### config.mk
export PLATFORM = ihp-sg13g2
export DESIGN_NAME = dq_pi_current_controller
export DESIGN_NICKNAME = d
export VERILOG_FILES = /design/src/rtl/dq_pi_current_controller.sv
export SDC_FILE = /design/constraint.sdc
export NUM_CORES = 1
export LEC_CHECK = 0
export CAP_MARGIN = 20
export CORE_MARGIN = 18
export CORE_UTILIZATION = 25
export CTS_CLUSTER_SIZE = 8
export DETAILED_ROUTE_END_ITERATION = 8
export DONT_BUFFER_PORTS = 1
export MAX_ROUTING_LAYER = Metal4
export PLACE_DENSITY = 0.41
export SYNTH_ARGS = -nofsm -noshare
export SYNTH_HDL_FRONTEND = slang
export SYNTH_SLANG_ARGS = --single-unit
### constraint.sdc
create_clock -name clk -period 8.9 [get_ports clk]
set_input_delay 1.78 -clock clk [delete_from_list [all_inputs] [get_ports clk]]
set_output_delay 1.78 -clock clk [all_outputs]
set_load 0.02 [all_outputs]
### src/rtl/dq_pi_current_controller.sv
// Time-multiplexed PI current regulator for the d/q (and further) axes.
// One shared signed multiplier; conditional-integration anti-windup; output held until accepted.
//
// state | meaning
// IDLE  | waiting for measurement_valid
// ERR   | compute error of channel ch from the snapshots
// MUL_P | shared multiplier: kp * e
// MUL_I | shared multiplier: ki * e
// ACC   | integrate, shift, clamp, store result of channel ch
// OUT   | result presented, waiting for output_ready
module dq_pi_current_controller #(
   parameter int CHANNELS   = 2,
   parameter int DATA_WIDTH = 16,
   parameter int GAIN_WIDTH = 16,
   parameter int GAIN_SHIFT = 10,
   parameter int OUT_LIMIT  = 2047
) (
   input  logic                           clk,
   input  logic                           reset_n,
   input  logic                           fault,
   input  logic [CHANNELS*DATA_WIDTH-1:0] reference_data,
   input  logic                           reference_valid,
   input  logic [CHANNELS*DATA_WIDTH-1:0] measurement_data,
   input  logic                           measurement_valid,
   input  logic [GAIN_WIDTH-1:0]          param_kp,
   input  logic [GAIN_WIDTH-1:0]          param_ki,
   output logic [CHANNELS*DATA_WIDTH-1:0] output_data,
   output logic                           output_valid,
   input  logic                           output_ready,
   output logic [CHANNELS-1:0]            saturated,
   output logic                           busy,
   output logic                           overrun
);

   localparam int CW = (CHANNELS > 1) ? $clog2(CHANNELS) : 1;
   localparam int EW = DATA_WIDTH + 1;
   localparam int PW = GAIN_WIDTH + 1 + EW;
   localparam int IW = DATA_WIDTH + GAIN_SHIFT;
   localparam int SW = ((PW > IW) ? PW : IW) + 2;
   localparam logic signed [SW-1:0] I_LIM = SW'(OUT_LIMIT) <<< GAIN_SHIFT;
   localparam logic signed [SW-1:0] O_LIM = SW'(OUT_LIMIT);
   localparam logic [DATA_WIDTH-1:0] POS_D = DATA_WIDTH'(OUT_LIMIT);
   localparam logic [DATA_WIDTH-1:0] NEG_D = -POS_D;

   typedef enum logic [2:0] {IDLE, ERR, MUL_P, MUL_I, ACC, OUT} state_t;

   state_t state, nstate;
   logic [CW-1:0]                    ch;
   logic [CHANNELS*DATA_WIDTH-1:0]   ref_reg, ref_snap, meas_snap, res_buf, res_next;
   logic [CHANNELS-1:0]              sat_buf, sat_next;
   logic signed [EW-1:0]             e_reg, e_next;
   logic signed [PW-1:0]             p_reg, ki_e_reg, prod;
   logic signed [IW-1:0]             integ [CHANNELS];
   logic signed [DATA_WIDTH-1:0]     ref_k, meas_k;
   logic [GAIN_WIDTH-1:0]            gain_op;
   logic signed [SW-1:0]             ic_raw, ic, sum, u_raw;
   logic [DATA_WIDTH-1:0]            u_d;
   logic                             sat, hold, last;

   assign busy = (state != IDLE);

   always_comb begin
      nstate = state;
      case (state)
         IDLE:    if (measurement_valid) nstate = ERR;
         ERR:     nstate = MUL_P;
         MUL_P:   nstate = MUL_I;
         MUL_I:   nstate = ACC;
         ACC:     nstate = last ? OUT : ERR;
         OUT:     if (output_ready) nstate = IDLE;
         default: nstate = IDLE;
      endcase
      if (fault) nstate = IDLE;
   end

   always_comb begin
      ref_k   = ref_snap[ch*DATA_WIDTH +: DATA_WIDTH];
      meas_k  = meas_snap[ch*DATA_WIDTH +: DATA_WIDTH];
      e_next  = {ref_k[DATA_WIDTH-1], ref_k} - {meas_k[DATA_WIDTH-1], meas_k};
      gain_op = (state == MUL_I) ? param_ki : param_kp;
      prod    = $signed({1'b0, gain_op}) * e_reg;
      // The clamped candidate also feeds the output, so a pinned integrator reads back as the limit.
      ic_raw  = SW'(integ[ch]) + SW'(ki_e_reg);
      if (ic_raw > I_LIM)       ic = I_LIM;
      else if (ic_raw < -I_LIM) ic = -I_LIM;
      else                      ic = ic_raw;
      sum     = SW'(p_reg) + ic;
      u_raw   = sum >>> GAIN_SHIFT;
      sat     = (u_raw > O_LIM) || (u_raw < -O_LIM);
      u_d     = sat ? (u_raw[SW-1] ? NEG_D : POS_D) : u_raw[DATA_WIDTH-1:0];
      hold    = sat && (e_reg != '0) && (e_reg[EW-1] == u_raw[SW-1]);
      last    = (ch == CW'(CHANNELS-1));
      res_next = res_buf;
      res_next[ch*DATA_WIDTH +: DATA_WIDTH] = u_d;
      sat_next = sat_buf;
      sat_next[ch] = sat;
   end

   always_ff @(posedge clk or negedge reset_n) begin
      if (!reset_n) state <= IDLE;
      else          state <= nstate;
   end

   always_ff @(posedge clk or negedge reset_n) begin
      if (!reset_n) begin
         ch           <= '0;
         ref_reg      <= '0;
         ref_snap     <= '0;
         meas_snap    <= '0;
         res_buf      <= '0;
         sat_buf      <= '0;
         e_reg        <= '0;
         p_reg        <= '0;
         ki_e_reg     <= '0;
         output_data  <= '0;
         output_valid <= 1'b0;
         saturated    <= '0;
         overrun      <= 1'b0;
         for (int k = 0; k < CHANNELS; k++) integ[k] <= '0;
      end else begin
         if (reference_valid) ref_reg <= reference_data;
         overrun      <= measurement_valid & ~fault & (state != IDLE);
         output_valid <= (nstate == OUT);
         if (fault) begin
            ch          <= '0;
            output_data <= '0;
            saturated   <= '0;
            for (int k = 0; k < CHANNELS; k++) integ[k] <= '0;
         end else begin
            case (state)
               IDLE: if (measurement_valid) begin
                  ref_snap  <= ref_reg;
                  meas_snap <= measurement_data;
                  ch        <= '0;
               end
               ERR:   e_reg    <= e_next;
               MUL_P: p_reg    <= prod;
               MUL_I: ki_e_reg <= prod;
               ACC: begin
                  if (!hold) integ[ch] <= ic[IW-1:0];
                  res_buf <= res_next;
                  sat_buf <= sat_next;
                  if (last) begin
                     output_data <= res_next;
                     saturated   <= sat_next;
                     ch          <= '0;
                  end else begin
                     ch <= ch + CW'(1);
                  end
               end
               default: ;
            endcase
         end
      end
   end

endmodule

==> flow_metrics.py, run 1 <==
metrics = {
    "run_status": {
        "status": "complete, but fails checks",
        "violations": "max-fanout violations",
    },
    "placement": {
        "gp_congestion": 0.636,
        "hpwl_mm": 119,
        "io_buffer_count": 0,
    },
    "die": {
        "die-area_um2": 262000,
        "io_pins": 139,
        "die_h_um": 511,
        "die_w_um": 511,
        "taps": 0,
        "initial_utilization": 0.252,
        "rows": 125,
        "core_area_um2": 224000,
    },
    "yosys": {
        "synth_cells": 4457,
        "avgSynthCellArea_um2": 12.7,
        "syn-num-nets": 4559,
        "synth_seq_area_share": 0.243,
        "synth_area_um2": 56500,
        "synth_top_flop_cell": "dfrbpq_1",
        "yosysUniqueCellTypes": 42,
        "ys_warn_count": 1,
        "synth-seq-cells": 280,
    },
    "route": {
        "drt_iter0_drc": 1627,
        "ant_nets": 0,
        "metal2_length_mm": 75.4,
        "wl_per_cell_um": 34.1,
        "routed_wirelength_mm": 145,
        "vias": 28600,
        "first_pass_iters": 4,
        "routed_via_density": 6.74,
        "wl_metal4_mm": 4.32,
        "dr_wl_metal3_mm": 64.9,
        "remaining_drc_errors": 0,
    },
    "sta": {
        "finalClockSkew_ps": 9.12,
        "fmax_mhz": 138,
        "finalSetupViolCount": 0,
        "worst_pin_slew_ps": 1030,
        "period_share": 0.814,
        "hold_viol_final": 0,
        "period_needed_ps": 7240,
        "drv_fanout": 1,
        "rsz0062_at_grt": "false",
        "final-max-slew-violation-count": 0,
        "tns_ps": 0,
        "max-slew-margin-rel": 0.589,
    },
    "setup_path": {
        "arrival_ps": 7390,
        "cp_common_cell": "buf_1",
        "critPathMaxFanout": 8,
        "crit_start": "ch$_DFFE_PN0P_",
        "critPathKind": "flop to flop",
        "regToRegSetupSlack_ps": 1660,
        "cp-start-kind": "flop",
        "slowest_delay_ps": 440,
        "setup.worst_path.end": "integ[31]$_DFFE_PN0P_",
        "critPathSlowestCell": "o21ai_1",
        "timing.rr.start": "ch$_DFFE_PN0P_",
        "r2r_cells": 31,
        "reg2reg_to": "integ[31]$_DFFE_PN0P_",
        "crit_required_ps": 9050,
        "cp-end-kind": "flop",
    },
    "layout": {
        "antenna_cells": 0,
        "fin_nets": 4340,
        "areaGrowthSynthToFinish_pct": -1.06,
        "largest_reg_flops": 44,
        "fillers": 15800,
        "drive_gt1_frac": 0.0214,
    },
    "cts": {
        "cts-root-buf": "buf_16",
        "postCtsHoldBufs": 0,
        "cts_tree": "built",
        "numCtsBuffers": 45,
        "cts_setup_buffers": 0,
        "worstSkewPairLatency_ps": 290,
        "cts_htree_levels": 3,
        "postCtsResizedCells": 0,
        "clock_path_buffers": 3,
        "cts.reportedPaths.clkPinSlew_ps": 30,
        "clock-sinks": 280,
    },
    "global_route": {
        "track_usage": 0.0960,
        "grt_max_degree": 281,
        "grt_pass1_wl_mm": 214,
        "grt_antenna_before_repair": 2,
        "first_global_vias": 28500,
        "gr-total-overflow": 0,
    },
    "flow_run": {
        "maxCapViolations": 0,
    },
    "hold_path": {
        "hold_class": "flop to flop",
    },
}
## final cells by class
type / instances / area [um^2] / share of cell area
clock buffers: 50 / 2270 / 0.0406
inverters: 193 / 1060 / 0.0190
multi-input cells: 3479 / 37100 / 0.663
flip-flops and latches: 280 / 13700 / 0.245
clock inverters: 2 / 10.9 / 0.000195
repair buffers: 239 / 1760 / 0.0314
## stage by stage
stage	util	std cells	hold WS [ps]	cell area (um^2)	worst slack, ps
global placement	0.239	4190	272	53600	1620
global route	0.249	4243	296	55900	850
floorplan	-	4457	261	56500	3050
detailed placement	0.239	4190	276	53600	1600
CTS	0.249	4242	284	55900	1560
finish	0.249	4243	279	55900	1660
## critical path: cells and delay by family, from the launching register on
kind            cells  cell delay (ps)
compound gates     11             2670
flops               1              270
simple gates       10             1900
buf+inv             6             1280
mux                 3              660
xor+xnor            1              270
## cells in the mapped netlist, drive strengths merged (28+ instances only)
library cell / number / share of area
o21ai: 418 / 0.067
nand3: 114 / 0.018
nand2: 604 / 0.078
dfrbpq: 280 / 0.24
nor4: 44 / 0.0091
nor2b: 73 / 0.012
a21o: 106 / 0.024
or2: 93 / 0.015
nand2b: 93 / 0.015
xor2: 160 / 0.041
a21oi: 262 / 0.043
and2: 133 / 0.021
mux2: 267 / 0.086
a22oi: 110 / 0.021
a221oi: 72 / 0.019
nand4: 64 / 0.012
and3: 28 / 0.0063
inv: 193 / 0.019
buf: 505 / 0.082
xnor2: 390 / 0.10
nor2: 292 / 0.038
or3: 33 / 0.0074
nor3: 77 / 0.013
## layout by cell type, fill, tap and decap left out, drive strengths merged
cell type	n
nor2b	73
mux2	267
nand3	114
and3	28
dfrbpq	280
xnor2	390
and4	12
nor3	77
nand2b	93
nand4	64
nand2	604
nor2	292
buf	289
a221oi	72
a22oi	110
nand3b	22
a21oi	262
o21ai	418
nor4	44
or2	93
or3	33
xor2	160
and2	133
a21o	106
inv	195
or4	12
## how the worst min path moves through the flow
stage	slack, ps	startpoint	to	depth (start not counted)
global route	300	integ[33]$_DFFE_PN0P_	integ[33]$_DFFE_PN0P_	2
floorplan	260	integ[3]$_DFFE_PN0P_	integ[3]$_DFFE_PN0P_	2
global placement	270	integ[33]$_DFFE_PN0P_	integ[33]$_DFFE_PN0P_	2
detailed placement	280	p_reg[0]$_DFFE_PN0P_	p_reg[0]$_DFFE_PN0P_	2
CTS	280	p_reg[0]$_DFFE_PN0P_	p_reg[0]$_DFFE_PN0P_	2
finish	280	integ[32]$_DFFE_PN0P_	integ[32]$_DFFE_PN0P_	2
## kinds of logic after synthesis
logic type	Yosys count	synth area share
and+or+nand+nor	1694	0.256
AOI/OAI and AO/OA	968	0.173
buffers and inverters	698	0.101
xor gates and xnor gates	550	0.141
DFF	280	0.243
muxes	267	0.0858
## per-layer routing
metal	share of wire	track usage
Metal2	0.52	0.169
Metal3	0.45	0.114
Metal4	0.030	0.00112
Metal5	0	-
Power of run 1 is left out: the tool's default activity adds up to more than one toggle a clock period on the data nets, which glitch-free logic cannot reach.
==> run 2, diff against run 1 <==
==> constraint.sdc (replaced) <==
create_clock -name clk -period 7.35 [get_ports clk]
set_input_delay 1.47 -clock clk [delete_from_list [all_inputs] [get_ports clk]]
set_output_delay 1.47 -clock clk [all_outputs]
set_load 0.02 [all_outputs]
==> run 2 against run 1 <==
  * The run still ends with max-fanout violations unresolved
  * Global-route usage decreased by 0.057 points
  * Routed wire length decreased by 0.45%
  * Via count increased by 0.91%
  * Clock-buffer cell count unchanged
  * Largest cell class unchanged
==> flow_metrics.py, run 2 (same netlist as run 1, synthesis figures left out) <==
metrics = {
    "hold_path": {
        "hold_class": "flop to flop",
        "holdPathStages": 2,
        "min_from": "e_reg[1]$_DFFE_PN0P_",
    },
    "setup_path": {
        "crit_required_ps": 7510,
        "crit_start": "ch$_DFFE_PN0P_",
        "critPathSlowestCell": "or3_1",
        "cp-end-kind": "flop",
        "arrival_ps": 6880,
        "slowest_delay_ps": 280,
        "cp-start-kind": "flop",
        "r2r_cells": 37,
        "critPathMaxFanout": 8,
        "timing.rr.start": "ch$_DFFE_PN0P_",
        "critPathKind": "flop to flop",
        "regToRegSetupSlack_ps": 630,
        "cp_common_cell": "buf_1",
    },
    "global_route": {
        "track_usage": 0.0954,
        "grt_antenna_before_repair": 2,
        "grt_max_degree": 281,
        "grt_pass1_wl_mm": 213,
        "first_global_vias": 28500,
        "gr-total-overflow": 0,
    },
    "layout": {
        "largest_reg_flops": 44,
        "areaGrowthSynthToFinish_pct": -0.941,
        "final_common_cell": "nand2_1",
        "fillers": 15700,
        "fin_nets": 4346,
        "drive_gt1_frac": 0.0214,
        "final_cell_mix": "nand2_1, o21ai_1, xnor2_1",
    },
    "sta": {
        "drv_fanout": 1,
        "max-slew-margin-rel": 0.492,
        "rsz0062_at_grt": "false",
        "final-max-slew-violation-count": 0,
        "hold_viol_final": 0,
        "tns_ps": 0,
        "finalSetupViolCount": 0,
        "finalClockSkew_ps": 18.0,
        "fmax_mhz": 149,
        "worst_pin_slew_ps": 1270,
        "period_share": 0.914,
        "period_needed_ps": 6720,
    },
    "route": {
        "remaining_drc_errors": 0,
        "wl_metal4_mm": 4.82,
        "vias": 28800,
        "ant_nets": 0,
        "first_pass_iters": 5,
        "metal2_length_mm": 73.9,
        "wl_per_cell_um": 33.9,
        "routed_wirelength_mm": 144,
        "routed_via_density": 6.79,
        "drt_iter0_drc": 1600,
        "dr_wl_metal3_mm": 65.2,
    },
    "cts": {
        "clock_path_buffers": 3,
        "worstSkewPairLatency_ps": 290,
        "postCtsHoldBufs": 0,
        "numCtsBuffers": 45,
        "cts_tree": "built",
        "cts.reportedPaths.clkPinSlew_ps": 30,
        "cts_htree_levels": 3,
        "clock-sinks": 280,
        "cts-root-buf": "buf_16",
    },
    "run_status": {
        "status": "complete, but fails checks",
        "violations": "max-fanout violations",
    },
    "die": {
        "taps": 0,
        "initial_utilization": 0.252,
        "core_area_um2": 224000,
        "io_pins": 139,
        "die_h_um": 511,
        "die_w_um": 511,
        "die-area_um2": 262000,
        "rows": 125,
    },
    "placement": {
        "gp_congestion": 0.634,
        "io_buffer_count": 0,
        "hpwl_mm": 119,
    },
    "flow_run": {
        "maxCapViolations": 0,
    },
}
-- run 2: changes by cell type in the layout (fill, tap and decap cells not counted) --
cell | before | now
antennanp | 0 | 2
buf_1 | 235 | 241
buf_2 | 3 | 1
buf_4 | 0 | 2
-- run 2: critical path, delay by kind of cell, from the launching register on --
kind | cells | cell delay [ps]
xor+xnor | 2 | 290
flops | 1 | 240
buf+inv | 8 | 1460
mux | 1 | 230
compound gates | 13 | 2140
simple gates | 13 | 2200
-- run 2: final timing paths --
path,end
setup / recovery,integ[26]$_DFFE_PN0P_
hold / removal,e_reg[1]$_DFFE_PN0P_
setup reg to reg,integ[26]$_DFFE_PN0P_
hold reg to reg,e_reg[1]$_DFFE_PN0P_
max in group asynchronous,ch$_DFFE_PN0P_
min in group asynchronous,ref_reg[22]$_DFFE_PN0P_
-- run 2: area by class of cell --
type                            instances  area [um^2]  share of cell area
Antenna cell                            2         10.9            0.000195
Clock buffer                           50         2270              0.0405
Clock inverter                          2         10.9            0.000195
Inverter                              193         1060              0.0190
Multi-Input combinational cell       3479        37100               0.663
Sequential cell                       280        13700               0.245
Timing Repair Buffer                  245         1810              0.0324
-- run 2: timing repair --
item / CTS / global route
endpoints found under the setup margin: 0 / 16
setup buffers: 0 / 3
resized for setup: 0 / 0
-- run 2: layer usage --
layer | up-vias | share of wire | GRT usage
Metal5 | - | 0 | -
Metal4 | 0 | 0.033 | 0.00192
Metal3 | 604 | 0.45 | 0.113
Metal2 | 13600 | 0.51 | 0.167
Metal1 | 14700 | - | -
-- run 2: per-stage QoR --
step / instance area, um^2 / util / worst slack [ps] / hold slack, ps / std cells
3_3_place_gp: 53600 / 0.239 / 666 / 271 / 4193
6_report: 56000 / 0.249 / 631 / 280 / 4251
5_1_grt: 56000 / 0.249 / 40.5 / 299 / 4249
2_1_floorplan: 56500 / - / 1810 / 261 / 4457
4_1_cts: 55900 / 0.249 / 502 / 283 / 4245
3_5_place_dp: 53600 / 0.239 / 481 / 275 / 4193
Power of run 2 is left out for the same reason.
==> run 3, diff against run 2 <==
--- a/config.mk
+++ b/config.mk
@@ -7,12 +7,12 @@
 export LEC_CHECK = 0
 export CAP_MARGIN = 20
 export CORE_MARGIN = 18
-export CORE_UTILIZATION = 25
+export CORE_UTILIZATION = 55
 export CTS_CLUSTER_SIZE = 8
 export DETAILED_ROUTE_END_ITERATION = 8
 export DONT_BUFFER_PORTS = 1
 export MAX_ROUTING_LAYER = Metal4
-export PLACE_DENSITY = 0.41
+export PLACE_DENSITY = 0.74
 export SYNTH_ARGS = -nofsm -noshare
 export SYNTH_HDL_FRONTEND = slang
 export SYNTH_SLANG_ARGS = --single-unit
==> run 3 against run 2 <==
  * The flow now finishes without violations
  * Setup slack better by 53 ps
  * Clock skew fell by 5.5 ps
  * Sequential share of layout area increased by 0.056 points
  * Global-route usage increased by 6.8 points
  * Critical path type unchanged
  * Highest routed layer unchanged
==> flow_metrics.py, run 3 (same netlist as run 1, synthesis figures left out) <==
metrics = {
    "route": {
        "ant_nets": 0,
        "vias": 29200,
        "routed_wirelength_mm": 118,
        "wl_per_cell_um": 27.9,
        "first_pass_iters": 5,
        "remaining_drc_errors": 0,
        "routed_via_density": 6.89,
        "drt_iter0_drc": 2284,
    },
    "cts": {
        "postCtsHoldBufs": 0,
        "cts.reportedPaths.clkPinSlew_ps": 20,
        "cts-root-buf": "buf_16",
        "postCtsResizedCells": 0,
        "clock_path_buffers": 3,
        "cts_tree": "built",
        "cts_setup_buffers": 0,
        "cts_htree_levels": 3,
        "numCtsBuffers": 44,
        "worstSkewPairLatency_ps": 270,
        "clock-sinks": 280,
    },
    "sta": {
        "drv_fanout": 0,
        "period_needed_ps": 6670,
        "worst_pin_slew_ps": 724,
        "period_share": 0.907,
        "finalClockSkew_ps": 12.5,
        "max-slew-margin-rel": 0.711,
        "finalSetupViolCount": 0,
        "tns_ps": 0,
        "fmax_mhz": 150,
        "rsz0062_at_grt": "false",
        "final-max-slew-violation-count": 0,
        "hold_viol_final": 0,
    },
    "setup_path": {
        "critPathKind": "flop to flop",
        "crit_required_ps": 7500,
        "cp-end-kind": "flop",
        "arrival_ps": 6820,
        "critPathMaxFanout": 8,
        "critPathSlowestCell": "a221oi_1",
        "cp-start-kind": "flop",
        "slowest_delay_ps": 410,
        "cp_common_cell": "buf_1",
    },
    "die": {
        "die-area_um2": 127000,
        "core_area_um2": 102000,
        "rows": 84,
        "die_h_um": 356,
        "taps": 0,
        "die_w_um": 356,
        "initial_utilization": 0.556,
        "io_pins": 139,
    },
    "global_route": {
        "grt_pass1_wl_mm": 183,
        "grt_antenna_before_repair": 0,
        "grt_max_degree": 281,
        "gr-total-overflow": 0,
        "first_global_vias": 27700,
        "track_usage": 0.163,
    },
    "layout": {
        "final_common_cell": "nand2_1",
        "fin_nets": 4341,
        "antenna_cells": 0,
        "drive_gt1_frac": 0.0205,
        "final_cell_mix": "nand2_1, o21ai_1, xnor2_1",
        "largest_reg_flops": 44,
        "areaGrowthSynthToFinish_pct": -1.17,
    },
    "run_status": {
        "status": "finished, final reports clean",
    },
    "placement": {
        "gp_congestion": 0.684,
        "hpwl_mm": 96.2,
        "io_buffer_count": 0,
    },
    "flow_run": {
        "maxCapViolations": 0,
    },
    "hold_path": {
        "hold_class": "flop to flop",
    },
}
[run 3: cell count changes in the layout (fill, tap and decap cells not counted), sizes merged]
cell | previous run | this run
antennanp | 2 | 0
buf | 295 | 290
inv | 195 | 193
[run 3: through the flow]
stage	instances	util	setup WS [ps]	hold WS [ps]	cell area, um^2
after floorplan	4457	-	1810	261	56500
after CTS	4242	0.549	863	284	55800
final	4242	0.549	684	284	55800
after detailed placement	4193	0.527	878	278	53600
after global routing	4242	0.549	184	297	55800
after global placement	4193	0.527	1020	272	53600
[run 3: final cells by class]
| cell class | count | area, um^2 |
|---|---|---|
| Clock buffer | 49 | 2220 |
| Timing Repair Buffer | 241 | 1750 |
| Sequential cell | 280 | 13700 |
| Multi-Input combinational cell | 3479 | 37100 |
| Inverter | 193 | 1060 |
| Fill cell | 5841 | 45800 |
[run 3: path summary, 6_finish.rpt]
kind	from	to	slack (ps)	cells after the start
hold / removal	integ[26]$_DFFE_PN0P_	integ[26]$_DFFE_PN0P_	280	2
hold reg to reg	integ[26]$_DFFE_PN0P_	integ[26]$_DFFE_PN0P_	280	2
setup / recovery	ch$_DFFE_PN0P_	integ[42]$_DFFE_PN0P_	680	34
setup reg to reg	ch$_DFFE_PN0P_	integ[42]$_DFFE_PN0P_	680	34
max in group asynchronous	reset_n	ki_e_reg[2]$_DFFE_PN0P_	5650	0
min in group asynchronous	reset_n	ref_reg[24]$_DFFE_PN0P_	1340	0
[run 3: layer usage]
layer   global-route usage  vias to the layer above  wire length (um)
Metal2               0.283                    13500             56700
Metal3               0.192                     1124             53200
Metal5                   -                        -                 0
Metal1                   -                    14600                 -
Metal4             0.00885                        0              8400
[run 3: critical path: cells and delay by family (launching register included)]
family	cells	cell delay [ps]
mux	3	510
buf+inv	8	1310
xor+xnor	2	370
flops	1	260
compound gates	10	2040
simple gates	11	2040
Power of run 3 is left out for the same reason.
